--- src/rtl/formater.sv ---
// Packet formatter: collects per-channel words into a FIFO, then requests the
// downstream bus and streams the packet out with start/end markers once granted.
module formater #(
    parameter int FIFO_DEPTH = 16
) (
    input  logic        clk_i,
    input  logic        rstn_i,
    input  logic        a2f_val_i,
    input  logic [1:0]  a2f_id_i,
    input  logic [31:0] a2f_dat_i,
    input  logic [2:0]  slv0_len_i,
    input  logic [2:0]  slv1_len_i,
    input  logic [2:0]  slv2_len_i,
    output logic        f2a_ack_o,
    output logic [1:0]  fmt_chid_o,
    output logic [4:0]  fmt_length_o,
    output logic        fmt_req_o,
    input  logic        fmt_grant_i,
    output logic [31:0] fmt_data_o,
    output logic        fmt_start_o,
    output logic        fmt_end_o
);

    localparam int AW = (FIFO_DEPTH > 1) ? $clog2(FIFO_DEPTH) : 1;

    typedef enum logic [1:0] {
        COLLECT = 2'd0,
        REQ     = 2'd1,
        SEND    = 2'd2
    } state_t;

    state_t      state_q, state_d;
    logic [4:0]  cnt_q, cnt_d;
    logic [4:0]  rd_ptr_q, rd_ptr_d;
    logic [4:0]  length_q, length_d;
    logic [1:0]  chid_q, chid_d;
    logic        req_q, req_d;
    logic        start_q, start_d;
    logic        end_q, end_d;
    logic [31:0] data_q, data_d;
    logic [31:0] mem_q [FIFO_DEPTH];

    logic        ack;
    logic [2:0]  len_code;
    logic [4:0]  new_len;
    logic [4:0]  pkt_len;

    function automatic logic [4:0] decode_len(input logic [2:0] code);
        case (code)
            3'd0:    return 5'd4;
            3'd1:    return 5'd8;
            default: return 5'd16;
        endcase
    endfunction

    always_comb begin
        case (a2f_id_i)
            2'd0:    len_code = slv0_len_i;
            2'd1:    len_code = slv1_len_i;
            default: len_code = slv2_len_i;
        endcase
    end

    assign new_len = decode_len(len_code);
    // Length is only taken from the code on the first word; later code changes are ignored.
    assign pkt_len = (cnt_q == 5'd0) ? new_len : length_q;

    assign ack = a2f_val_i && !rstn_i && (state_q == COLLECT) && (a2f_id_i != 2'd3)
               && ((cnt_q == 5'd0) || (a2f_id_i == chid_q));

    always_comb begin
        state_d  = state_q;
        cnt_d    = cnt_q;
        rd_ptr_d = rd_ptr_q;
        length_d = length_q;
        chid_d   = chid_q;
        req_d    = req_q;
        data_d   = 32'd0;
        start_d  = 1'b0;
        end_d    = 1'b0;
        case (state_q)
            COLLECT: begin
                if (ack) begin
                    cnt_d = 5'(cnt_q + 5'd1);
                    if (cnt_q == 5'd0) begin
                        chid_d   = a2f_id_i;
                        length_d = new_len;
                    end
                    if (5'(cnt_q + 5'd1) == pkt_len) begin
                        state_d = REQ;
                        req_d   = 1'b1;
                    end
                end
            end
            REQ: begin
                if (fmt_grant_i) begin
                    state_d  = SEND;
                    req_d    = 1'b0;
                    data_d   = mem_q[0];
                    start_d  = 1'b1;
                    rd_ptr_d = 5'd1;
                end
            end
            SEND: begin
                if (end_q) begin
                    state_d  = COLLECT;
                    cnt_d    = 5'd0;
                    rd_ptr_d = 5'd0;
                end else begin
                    data_d   = mem_q[AW'(rd_ptr_q)];
                    end_d    = (rd_ptr_q == 5'(length_q - 5'd1));
                    rd_ptr_d = 5'(rd_ptr_q + 5'd1);
                end
            end
            default: state_d = COLLECT;
        endcase
    end

    always_ff @(posedge clk_i or posedge rstn_i) begin
        if (rstn_i) begin
            state_q  <= COLLECT;
            cnt_q    <= 5'd0;
            rd_ptr_q <= 5'd0;
            length_q <= 5'd0;
            chid_q   <= 2'd0;
            req_q    <= 1'b0;
            data_q   <= 32'd0;
            start_q  <= 1'b0;
            end_q    <= 1'b0;
        end else begin
            state_q  <= state_d;
            cnt_q    <= cnt_d;
            rd_ptr_q <= rd_ptr_d;
            length_q <= length_d;
            chid_q   <= chid_d;
            req_q    <= req_d;
            data_q   <= data_d;
            start_q  <= start_d;
            end_q    <= end_d;
        end
    end

    // Storage needs no reset: cnt_q clearing empties it, and reads never pass cnt_q.
    always_ff @(posedge clk_i) begin
        if (ack) begin
            mem_q[AW'(cnt_q)] <= a2f_dat_i;
        end
    end

    assign f2a_ack_o    = ack;
    assign fmt_chid_o   = chid_q;
    assign fmt_length_o = length_q;
    assign fmt_req_o    = req_q;
    assign fmt_data_o   = data_q;
    assign fmt_start_o  = start_q;
    assign fmt_end_o    = end_q;

endmodule

--- config.mk ---
export PLATFORM = asap7
export DESIGN_NAME = formater
export DESIGN_NICKNAME = d
export VERILOG_FILES = /design/src/rtl/formater.sv
export SDC_FILE = /design/constraint.sdc
export NUM_CORES = 1
export LEC_CHECK = 0
export BUFFER_PORTS_ARGS = -buffer_cell BUFx2_ASAP7_75t_R
export CORE_MARGIN = 3
export CORE_UTILIZATION = 49
export CORNER = BC
export DETAILED_ROUTE_END_ITERATION = 7
export PLACE_DENSITY = 0.67
export RECOVER_POWER = 50
export SLEW_MARGIN = 20
export SYNTH_ARGS = -nofsm -noshare
export SYNTH_HDL_FRONTEND = slang
export SYNTH_SLANG_ARGS = --single-unit
--- constraint.sdc ---
# times in ps, capacitances in fF
create_clock -name clk_i -period 515 [get_ports clk_i]
set_clock_uncertainty 5 [all_clocks]
set_input_delay 51.5 -clock clk_i [delete_from_list [all_inputs] [get_ports clk_i]]
set_output_delay 51.5 -clock clk_i [all_outputs]
set_load 0.5 [all_outputs]
Yosys cells after proc, flatten, opt, wreduce, memory -nomap -nowiden

Memories as Yosys holds them, arrays and structs flattened.
Index checks and enable logic that the tools add are counted.

Memory bits (read-only): 0
Bits in latches: 0
Bits in writable memories: 512
Word-level logic and storage cells: 71
Memories kept: 1
Flip-flop bits (word level): 54
Output and inout bits: 43
Input bits: 47

Shift-type cells: 0
Add/subtract/negate cells: 3
Mux-type cells: 27
Equality and inequality tests: 12
Multipliers: 0
Bitwise gates (word level): 0
Div/mod/pow operators: 0
Magnitude comparators: 0
Reductions and logical operators: 19

Memories:

| memory | words | bits a word | rd ports | clocked after memory_dff | wr ports | RTL line | text |
|---|---|---|---|---|---|---|---|
| mem_q  | 16    | 32          | 2        | 0                        | 1        | 41       | `logic [31:0] mem_q [FIFO_DEPTH];` |

Operators by type and width:

| operator                                          | count |
|---|---|
| 2-to-1 mux 32 bit                                 | 2 |
| case mux 32 bit (2 select lines)                  | 1 |
| case mux 5 bit (2 select lines)                   | 3 |
| 2-to-1 mux 5 bit                                  | 5 |
| adder 5 x 1 -> 5 bit (second input constant)      | 2 |
| == test 5 bit                                     | 2 |
| 2-to-1 mux 1 bit                                  | 9 |
| 2-to-1 mux 2 bit                                  | 4 |
| inequality test 2 bit (second input constant)     | 4 |
| AND reduction 4 bit                               | 2 |
| case mux 2 bit (3 select lines)                   | 1 |
| case mux 3 bit (2 select lines)                   | 1 |
| AND reduction 3 bit                               | 2 |
| nonzero test 2 bit                                | 3 |
| zero test 5 bit                                   | 1 |
| subtractor 5 x 1 -> 5 bit (second input constant) | 1 |
| == test 2 x 1 -> 1 bit (second input constant)    | 2 |
| logical AND 1 bit                                 | 4 |
| zero test 2 bit                                   | 2 |
| AND reduction 2 bit                               | 2 |
| == test 3 x 1 -> 1 bit (second input constant)    | 1 |
| zero test 3 bit                                   | 1 |
| == test 2 bit                                     | 1 |
| == test 2 bit (second input constant)             | 1 |
| 4 further kinds                                   | 4 |

Longest topological paths before layout

Gate-level depths: netlist of the first run.

Depth in word-level cells: 9
Depth in mapped cells: 11
Gate-level depth less buffers: 7

Least setup slack after synthesis of the first run

No wires, ideal clock.

Kind: input -> register
From: in rstn_i
To: mem mem_q[10][10]
Data required time: 494.9 ps
Path buffers: 3
Cell stages on the path: 9
Setup time: 15.1 ps
Arrival time: 349.0 ps
Setup slack: 145.9 ps
Cell sequence: INVx1 > AND5x2 > NAND2x2 > BUFx6f > OR5x1 > BUFx3 > BUFx6f > NAND2x1 > OA21x2

Longest elaborated chain between the ends: 7

RTL lines:

| item                                   | RTL line | text |
|---|---|---|
| start: declaration                     | 7        | `input logic rstn_i,` |
| zero test 1 bit (no source line)       | --       |  |
| logical AND 1 bit (3 in a row)         | 68       | `assign ack = a2f_val_i && !rstn_i && (state_q == COLLECT) && (a2f_id_i != 2'd3)` |
| logical AND 1 bit                      | 69       | `&& ((cnt_q == 5'd0) \|\| (a2f_id_i == chid_q));` |
| 2-to-1 mux 1 bit                       | 145      | `if (ack) begin` |
| 2-to-1 mux 1 bit (implied by the code) | 146      | `mem_q[AW'(cnt_q)] <= a2f_dat_i;` |
| end: declaration                       | 41       |  |

No other way between the ends.

Worst setup path after layout of the first run

From: reg cnt_q[1]
To: mem mem_q[15][26]

Longest elaborated chain between the ends: 5

RTL lines:

| item                                   | RTL line | text |
|---|---|---|
| start: declaration                     | 33       | `logic [4:0] cnt_q, cnt_d;` |
| start signal: assignment               | 132      | `cnt_q <= cnt_d;` |
| zero test 5 bit                        | 69       |  |
| logical OR 1 bit                       | 69       |  |
| logical AND 1 bit                      | 69       |  |
| 2-to-1 mux 1 bit                       | 145      |  |
| 2-to-1 mux 1 bit (implied by the code) | 146      |  |

Several ways; a longest one is shown, not always the timed one.

==> summary.md, run 1 <==
| Metric | Value |
|---|---|
| TritonCTS buffer count | `30` |
| Placed Instance Area | `a little under 400 um^2` |
| Critical path arrival | `between 400 and 500 ps` |
| Non-filler cells, final | `3346` |
| Die Ht | `~34 um` |
| Skew-Pair Late Insertion Delay | `83 ps` |
| Yosys top cell area share | `a little under two fifths` |
| Vias in the first global route | `~23k` |
| Worst-Margin Slew | `between 400 and 500 ps` |
| Nets | `between 3k and 4k` |
| H-tree depth | `1` |
| Largest cells by area after synthesis | `DFFHQNx1 (38%), NAND2x1 (12%), OA21x2 (9.3%)` |
| Rel. slew slack | `-37.34%` |
| Max Cap Viol | `1` |
| Layout cell share with drive strength beyond 1 | `29.79%` |
| Main combinational cell family by area after synthesis | `compound AO/OA/AOI/OAI gates` |
| Final setup fails | `0` |
| Clock share of power | `between 10% and 20%` |
| Final Util | `approximately 52%` |
| Psw | `about 2 mW` |
| Reg power frac | `approximately two fifths` |
| Rows | `around 100` |
| Pleak | `between 200 and 300 nW` |
| Simple logic cell fraction of the synthesized area | `roughly 22%` |
| PortBufs | `89` |
| Sequential Area | `around 170 um^2` |
| Adder-cell share of the synthesized area | `0%` |
| DP Cell Count | `roughly 3.2k` |
| Synthesis-to-layout area growth | `3.777%` |
| Worst-path maximum fanout | `28` |
| Synth cell types | `38` |
| Pin count of the biggest net entering global routing | `roughly 120` |
| P_int | `approximately 4.4 mW` |
| Most used routing layer | `M2` |
| Fin area | `around 400 um^2` |
| Peak VDD IR | `around 5.7 mV` |
| Antenna cell count | `0` |
| Final hold violations | `0` |
| Final WL | `roughly 8.7 mm` |
| CTS sink cnt | `around 570` |
| Outcome | `finished with violations` |
| Synth warnings | `1` |
| Core Area | `around 800 um^2` |
| Final ANT Viol Nets | `0` |
| Synth top cells by count | `NAND2x1 (552), DFFHQNx1 (512), OA21x2 (356), INVx1 (317), AO21x1 (276)` |
| Clock slew seen by the registers of the worst setup and hold paths | `about 20 ps` |
| Violated checks | `max-capacitance violations, max-slew violations` |
| CTS tree | `built` |
| Vias | `roughly 26k` |
| Die area | `between 1000 and 1500 um^2` |
| HP Class | `primary input to flop` |
| Tot Pwr | `between 6 and 7 mW` |
| CP endpoint kind | `flop` |
| Fin. max-slew vios | `a little under 70` |
| Count leader, synth | `NAND2x1` |
| Complex-gate fraction of the synthesized area | `24.65%` |
| Syn_area_per_cell | `about 0.13 um^2` |
| Grt M3 use | `roughly 17%` |
| Xor and xnor area share after synthesis | `less than 1%` |
| Switching share of power | `a little under a third` |
| GR Util M4 | `between 1.5 and 2%` |
| Worst setup SP type | `flop` |
| Share of the yosys chip area belonging to registers | `between 40% and 50%` |
| Pwr dens | `about 16000 nW/um^2` |
| Max Clk Rate | `2304 MHz` |
| Die X-Extent | `roughly 34 um` |
| Root buffer cell | `BUFx8` |
| WS Path Type | `flop to flop` |
| Starting Density | `approximately half` |
| # IOs | `90` |
| Final WS setup | `between 80 and 90 ps` |
| Final Critical Period | `434.0 ps` |
| Post-place setup slack | `146.0 ps` |
| First-pass GRT wire length | `~13 mm` |
| Crit share post-route | `a little over four fifths` |
| RSZ-0062 raised after global routing | `no` |
| Mapped Cells | `3060` |
| GRT M2 Usage | `around a fifth` |
| GR Util All Layers | `8.521%` |
| Post-synth top area cell | `DFFHQNx1` |
| Async set or reset register ratio after synthesis | `9.541%` |
| Data required, critical path | `578 ps` |
| DRC Markers | `0` |
| Fill count | `between 3k and 4k` |
| Longest Clk Path Bufs | `3` |
| Vias per cell | `a little under 8` |
| Mapped cell area | `roughly 390 um^2` |
| RePlAce Congestion | `0.5600` |
| Most used DFF post-synth | `DFFHQNx1` |
| Post-CTS Setup Bufs | `0` |
| DP HPWL | `roughly 5.4 mm` |
| Synthesized flop and latch total | `566` |
| Congestion Overflow GR | `0` |
| Area of the multi-input gates | `182.9 um^2` |
| Sum of negative setup slack | `0 ps` |
| DRT Pass-1 Iters | `4` |
| Wire length per cell | `around 2.6 um` |
| Iteration-0 DRC Markers | `534` |
| Combinational share of power | `between 30% and 40%` |
| Hold_ws | `~4.2 ps` |
-- power groups by stage --
| stage | clock [mW] | combinational, mW | sequential, mW |
|---|---|---|---|
| final | 1.24 | 2.49 | 2.67 |
| after global routing | 1.30 | 2.59 | 2.69 |
| after CTS | 1.26 | 2.46 | 2.67 |
| after detailed placement | 0 | 2.44 | 2.73 |
| after global placement | 0 | 2.42 | 2.73 |
| after floorplan | 0 | 2.25 | 2.68 |
-- metal layers --
| metal | part of all wire [%] | routed length (um) |
|---|---|---|
| M2 | 40 | 3526 |
| M3 | 48 | 4151 |
| M4 | 10 | 871 |
| M5 | 1.9 | 167 |
| M6 | 0 | 0 |
| M7 | 0 | 0 |
-- critical path: stages, from the launching register on --
cell and delay, ps:
DFFASRHQNx1 81, AND5x1 65, AO21x1 27, NAND2x1 31, OR5x1 85, BUFx2 67, NAND2x1 22, OA21x2 18
-- registers in the layout (all words and copies together), names as in the netlist --
register,cells
mem_q,512
fmt_data_o,32
cnt_q,5
fmt_length_o,5
rd_ptr_q,5
fmt_chid_o,2
state_q,2
fmt_end_o,1
fmt_req_o,1
fmt_start_o,1
-- what timing repair did --
action / CTS / global route
resized for setup: 0 / 0
hold endpoints to repair: 306 / 0
hold buffers: 41 / 0
-- cell families (layout without fill, tap and decap cells) --
logic type                Yosys count  in the layout
AOI/OAI and AO/OA                 939            939
buffers and inverters             586            561
xor gates and xnor gates           13             13
DFF                               566            566
other                               1             54
and+or+nand+nor                   955            955
-- cell type report --
| class | instances | area share [%] |
|---|---|---|
| clock buffers | 49 | 2.998 |
| clock inverters | 6 | 0.09729 |
| inverters | 318 | 3.441 |
| multi-input cells | 1907 | 45.21 |
| flip-flops and latches | 566 | 41.96 |
| well taps | 258 | 1.859 |
| tie cells | 54 | 0.5837 |
| repair buffers | 188 | 3.856 |
-- placed cells by master, fill, tap and decap left out, drive strengths merged, types with 7 or more instances in the layout --
cell,count
NAND2,553
DFFHQN,512
OA21,356
INV,324
AO21,309
OA211,258
BUF,237
NOR2,232
OR3,102
DFFASRHQN,54
TIEHI,54
AND3,39
XNOR2,7
OR4,7
-- path summary, 6_finish.rpt --
| path | startpoint | end | slack, ps | depth (start not counted) |
|---|---|---|---|---|
| worst max register to register | cnt_q[1] | mem_q[15][26] | 81 | 7 |
| worst min-delay path | slv2_len_i[0] | fmt_length_o[2] | 4 | 4 |
| worst max-delay path | cnt_q[1] | mem_q[15][26] | 81 | 7 |
| min in group asynchronous | rstn_i | fmt_data_o[5] | 26 | 6 |
| max in group asynchronous | rstn_i | fmt_data_o[28] | 383 | 7 |
| worst min register to register | mem_q[0][1] | fmt_data_o[1] | 38 | 2 |
Power figures use the tool's default switching activity.
==> run 2, diff against run 1 <==
- clock period: 515 -> 415 ps (I/O delays scaled with it)
==> run 2 against run 1 <==
The run now ends clean. Clock-buffer cell count decreased by 7. Final cell count is 1.7% higher. Global-route usage decreased by 0.27 points. Sequential share of layout area is 0.60 points lower. Core utilization rose by 0.75 points. Die area did not move. Critical path type unchanged.
==> summary.md, run 2 (synthesis results as in run 1) <==
| Metric | Value |
|---|---|
| Die Ht | `34.21 um` |
| First-pass GRT wire length | `approximately 13 mm` |
| Antenna cell count | `0` |
| Crit share post-route | `roughly nine tenths` |
| Final ANT Viol Nets | `0` |
| Final setup fails | `0` |
| Die X-Extent | `~34 um` |
| Root buffer cell | `BUFx8` |
| Vias | `around 26k` |
| Critical path arrival | `445 ps` |
| Final WL | `about 8.4 mm` |
| Max reg flops | `a little over 500` |
| Hold_ws | `between 4 and 5 ps` |
| RSZ-0062 raised after global routing | `no` |
| RePlAce Congestion | `0.5730` |
| Congestion Overflow GR | `0` |
| CP endpoint kind | `flop` |
| Max Cap Viol | `0` |
| Data required, critical path | `482 ps` |
| Longest Clk Path Bufs | `3` |
| DRT Pass-1 Iters | `4` |
| Fin area | `between 400 and 500 um^2` |
| Placed Instance Area | `approximately 400 um^2` |
| Nets | `~3.2k` |
| Layout cell share with drive strength beyond 1 | `between 30 and 40%` |
| Skew-Pair Late Insertion Delay | `just over 80 ps` |
| Worst-Margin Slew | `227.3 ps` |
| Vias per cell | `roughly 7.7` |
| Largest register by flop count | `mem_q` |
| Worst setup SP type | `flop` |
| Fin. max-slew vios | `0` |
| Most frequent cells in the layout | `NAND2x1 (552), DFFHQNx1 (512), OA21x2 (356), INVx1 (315), AO21x1 (277)` |
| Vias in the first global route | `23.18k` |
| Peak VDD IR | `8.832 mV` |
| HP Class | `primary input to flop` |
| TritonCTS buffer count | `30` |
| Clock slew seen by the registers of the worst setup and hold paths | `17 ps` |
| Outcome | `complete, no violations` |
| H-tree depth | `1` |
| CTS sink cnt | `566` |
| Cts hold-fix bufs | `90` |
| Starting Density | `approximately 50%` |
| DRC Markers | `0` |
| Rel. slew slack | `between 20 and 30%` |
| CTS resizes | `0` |
| # IOs | `90` |
| Sum of negative setup slack | `0 ps` |
| Final hold violations | `0` |
| Rows | `just over 100` |
| Max Clk Rate | `between 2000 and 3000 MHz` |
| Pwr dens | `19590 nW/um^2` |
| DP HPWL | `5.336 mm` |
| Pleak | `about 270 nW` |
| Die area | `1170 um^2` |
| Commonest non-fill, non-tap cell in the layout | `NAND2x1` |
| Worst-path maximum fanout | `24` |
| Wire length per cell | `approximately 2.5 um` |
| Synthesis-to-layout area growth | `5.288%` |
| Iteration-0 DRC Markers | `between 600 and 700` |
| CTS tree | `built` |
| PortBufs | `between 80 and 90` |
| WS Path Type | `flop to flop` |
| GR Util All Layers | `just over 8%` |
| Core Area | `approximately 780 um^2` |
| Tot Pwr | `about 8 mW` |
| Pin count of the biggest net entering global routing | `78` |
| Final Critical Period | `around 380 ps` |
| Post-CTS Setup Bufs | `0` |
## run 2: cell types whose count changed in the layout (fill, tap and decap cells not counted), moves of 2 or more
cell	before	now
BUFx12	6	1
BUFx2	146	199
BUFx24	0	5
BUFx3	28	20
BUFx4f	8	4
BUFx6f	17	28
INVx1	318	315
INVx3	4	9
INVx5	0	2
OR4x1	3	5
OR4x2	4	2
## run 2: cell type report
| type | count | area (um^2) |
|---|---|---|
| Tap cell | 258 | 7.523 |
| Clock inverter | 13 | 1.385 |
| Sequential cell | 566 | 169.8 |
| Fill cell | 3995 | 371.9 |
| Tie cell | 54 | 2.362 |
| Timing Repair Buffer | 246 | 20.27 |
| Clock buffer | 42 | 12.47 |
| Inverter | 318 | 13.95 |
| Multi-Input combinational cell | 1907 | 182.8 |
## run 2: worst paths after layout
| path | startpoint | end | slack [ps] | depth (start not counted) |
|---|---|---|---|---|
| setup / recovery | cnt_q[2] | mem_q[5][29] | 37 | 8 |
| hold / removal | a2f_dat_i[29] | mem_q[11][29] | 5 | 3 |
| setup reg to reg | cnt_q[2] | mem_q[5][29] | 37 | 8 |
| hold reg to reg | mem_q[13][29] | mem_q[13][29] | 40 | 2 |
| max in group asynchronous | rstn_i | fmt_data_o[30] | 328 | 4 |
| min in group asynchronous | rstn_i | fmt_data_o[4] | 20 | 4 |
## run 2: per-stage QoR
step	std cells	setup WS, ps	utilization [%]
detailed placement	3254	82.89	49.96
global route	3404	30.66	52.47
finish	3404	36.96	52.47
global placement	3254	88.81	49.96
floorplan	3113	55.94	-
CTS	3399	60.68	52.57
## run 2: report_power, final
group | leakage, nW | internal [mW] | switching (mW) | total [mW]
sequential | 71.6 | 2.91 | 0.389 | 3.30
combinational | 188 | 1.70 | 1.40 | 3.10
clock | 13.4 | 0.882 | 0.762 | 1.64
total | 273 | 5.49 | 2.55 | 8.04
## run 2: critical path: stages (launching register included)
cell	delay, ps
DFFASRHQNx1	69
AND5x1	62
AO21x1	30
NAND2x2	22
INVx2	26
AND5x1	48
BUFx2	46
NOR2x1	16
AO21x1	18
## run 2: routing by layer
metal | track usage, % | routed length (um)
M7 | 0 | 0
M6 | 0 | 0
M5 | 1.034 | 135
M4 | 1.687 | 842
M3 | 16.22 | 3926
M2 | 21.05 | 3534
==> run 3, diff against run 2 <==
- ABC_AREA: unset -> 1
==> run 3 against run 2 <==
The flow now finishes with violations (max-capacitance violations). Routed wire length is 6.0% higher. Worst hold slack got worse by 2.6 ps. Via count grew 0.79%. Global-route usage rose by 0.73 points. Core utilization rose by 0.36 points. Cell area down 1.2%. Critical path type unchanged.
==> summary.md, run 3 <==
| Metric | Value |
|---|---|
| HP Class | `primary input to flop` |
| Root buffer cell | `BUFx8` |
| Fill count | `4020` |
| Core Area | `about 770 um^2` |
| Setup slack, reg-to-reg | `about 37 ps` |
| Share of the yosys chip area belonging to registers | `around 44%` |
| Most used DFF post-synth | `DFFHQNx1` |
| Worst Hold Launch | `a2f_dat_i[31]` |
| WS Path Type | `flop to flop` |
| Final setup fails | `0` |
| Clock slew seen by the registers of the worst setup and hold paths | `between 15 and 20 ps` |
| Post-place setup slack | `between 70 and 80 ps` |
| Synth warnings | `1` |
| Pwr dens | `~21000 nW/um^2` |
| Count leader, synth | `AO21x1` |
| CP endpoint kind | `flop` |
| Vias per cell | `7.848` |
| Antenna cell count | `0` |
| CP Buf/Inv Count | `2` |
| Async set or reset register ratio after synthesis | `a little under a tenth` |
| Slowest CP cell | `INVx1` |
| Synth top cells by count | `AO21x1 (701), DFFHQNx1 (512), OA21x2 (358), NOR2x1 (334), INVx1 (279)` |
| Max Cap Viol | `1` |
| Critical Path Max Stage Delay | `about 120 ps` |
| Sum of negative setup slack | `0 ps` |
| Congestion Overflow GR | `0` |
| Rel. slew slack | `7.424%` |
| Synth cell types | `29` |
| Die X-Extent | `between 30 and 40 um` |
| DRT Pass-1 Iters | `4` |
| Outcome | `finished with violations` |
| Final hold violations | `0` |
| RePlAce Congestion | `around 0.56` |
| H-tree depth | `1` |
| Skew-Pair Late Insertion Delay | `~81 ps` |
| Peak VDD IR | `about 8 mV` |
| GR Util All Layers | `around 9.0%` |
| Most frequent cells in the layout | `AO21x1 (701), DFFHQNx1 (512), OA21x2 (358), NOR2x1 (334), INVx1 (278)` |
| Pleak | `about 250 nW` |
| Sequential Area | `169.8 um^2` |
| Critical R2R Launch | `rd_ptr_q[0]` |
| Iteration-0 DRC Markers | `477` |
| Data required, critical path | `about 470 ps` |
| Pin count of the biggest net entering global routing | `133` |
| Max reg flops | `512` |
| Final Critical Period | `~380 ps` |
| Critical path arrival | `about 430 ps` |
| Hold Path Sink | `mem_q[15][31]` |
| Die area | `between 1000 and 1500 um^2` |
| First-pass GRT wire length | `~13 mm` |
| Wire length per cell | `2.645 um` |
| Mapped Cells | `~3k` |
| Worst-Margin Slew | `around 300 ps` |
| CTS tree | `built` |
| Die Ht | `approximately 34 um` |
| Commonest non-fill, non-tap cell in the layout | `AO21x1` |
| Worst Hold Depth | `4` |
| TritonCTS buffer count | `29` |
| Critical Path, Cell by Cell | `INVx1 > BUFx6f > AO21x1 > AO21x1 > AO32x1 > AO21x1 > OAI22x1` |
| Largest register by flop count | `mem_q` |
| Final WL | `8.944 mm` |
| Violated checks | `max-capacitance violations` |
| Max Clk Rate | `2644 MHz` |
| Rows | `slightly above 100` |
| Synthesized flop and latch total | `566` |
| Final ANT Viol Nets | `0` |
| Vias | `roughly 27k` |
| PortBufs | `89` |
| Crit share post-route | `around 91%` |
| DRC Markers | `0` |
| Starting Density | `between 40% and 50%` |
| Mapped cell area | `between 300 and 400 um^2` |
| Synthesis-to-layout area growth | `6.089%` |
| Most common cell type on the critical path | `AO21x1` |
| Yosys top cell area share | `39.07%` |
| Vias in the first global route | `~24k` |
| Area of the multi-input gates | `between 150 and 200 um^2` |
| Fin. max-slew vios | `0` |
| Final WS setup | `about 37 ps` |
| Worst setup SP type | `flop` |
| Largest cells by area after synthesis | `DFFHQNx1 (39%), AO21x1 (16%), OA21x2 (9.6%)` |
| # IOs | `90` |
| Worst r2r dst | `fmt_data_o[18]` |
| Worst-path maximum fanout | `47` |
| Reg2Reg Depth | `7` |
| RSZ-0062 raised after global routing | `no` |
| Syn_area_per_cell | `0.1271 um^2` |
| Post-synth top area cell | `DFFHQNx1` |
| DP HPWL | `roughly 5.5 mm` |
| Layout cell share with drive strength beyond 1 | `between 20% and 30%` |
| Delay-heaviest family, CP | `buffers and inverters` |
| CTS sink cnt | `566` |
| Longest Clk Path Bufs | `3` |
| Nets | `around 3.1k` |
[run 3: cell types whose count changed in the layout (fill, tap and decap cells not counted), sizes merged, moves of 33 or more]
cell,delta
AO21,+392
NAND2,-322
OA211,-257
OAI21,+104
NOR2,+103
OR3,-102
INV,-33
[run 3: how the worst max path moves through the flow]
| stage | end | startpoint | slack (ps) | depth (start not counted) |
|---|---|---|---|---|
| after floorplan | mem_q[4][25] | rstn_i | 38 | 11 |
| after global placement | mem_q[9][23] | cnt_q[0] | 82 | 10 |
| after detailed placement | mem_q[9][9] | cnt_q[0] | 77 | 10 |
| after CTS | mem_q[9][23] | cnt_q[0] | 72 | 10 |
| after global routing | fmt_data_o[25] | rd_ptr_q[0] | 33 | 7 |
| final | fmt_data_o[18] | rd_ptr_q[0] | 37 | 7 |
[run 3: final cells by class]
cell class	count	share of cell area, %
clock buffers	39	2.597
clock inverters	15	0.3668
inverters	283	3.082
multi-input cells	1903	44.38
flip-flops and latches	566	41.88
well taps	256	1.841
tie cells	54	0.5826
repair buffers	265	5.276
[run 3: logic make-up (layout without fill, tap and decap cells)]
kind of cell    Yosys count  in the layout  synth area share, %
flops                   566            566                44.43
compound gates         1235           1235                31.19
simple gates            653            653                15.38
buf+inv                 536            602                8.359
other cells               1             54              0.01145
xor+xnor                 15             15               0.6295
[run 3: per-layer routing]
metal  part of all wire [%]  vias to the layer above  GRT usage (%)  wire, um
M1                        -                    10050              -         -
M2                       38                    14740          21.71      3434
M3                       49                     1594          18.75      4392
M4                       10                      155          1.332       894
M5                      2.5                        2          1.548       222
M6                        0                        0              0         0
M7                        0                        -              0         0
[run 3: power breakdown]
| group | leakage [nW] | switching [mW] | internal (mW) |
|---|---|---|---|
| logic | 159 | 1.70 | 1.89 |
| clock network | 11.3 | 0.747 | 0.740 |
| registers | 78.1 | 0.341 | 2.99 |
| total | 249 | 2.79 | 5.61 |
[run 3: repair_timing]
action / 4_1_cts / 5_1_grt
setup buffers: 0 / 0
hold buffers: 105 / 0
resized for setup: 0 / 0
endpoints found under the hold margin: 387 / 0
[run 3: through the flow]
step	instances	hold WS (ps)	instance area, um^2	util [%]	power [mW]
floorplan	3059	28.37	384.5	-	6.473
global placement	3222	29.11	386.8	50.41	6.901
detailed placement	3222	29.65	386.8	50.41	6.931
CTS	3381	0.4415	406.5	52.97	8.397
global route	3381	1.430	405.4	52.83	8.627
finish	3381	2.380	405.4	52.83	8.399
[run 3: tightest hold or removal path, cell delays in order]
cell and delay, ps:
BUFx2 11, BUFx2 14, INVx1 21, OAI21x1 9
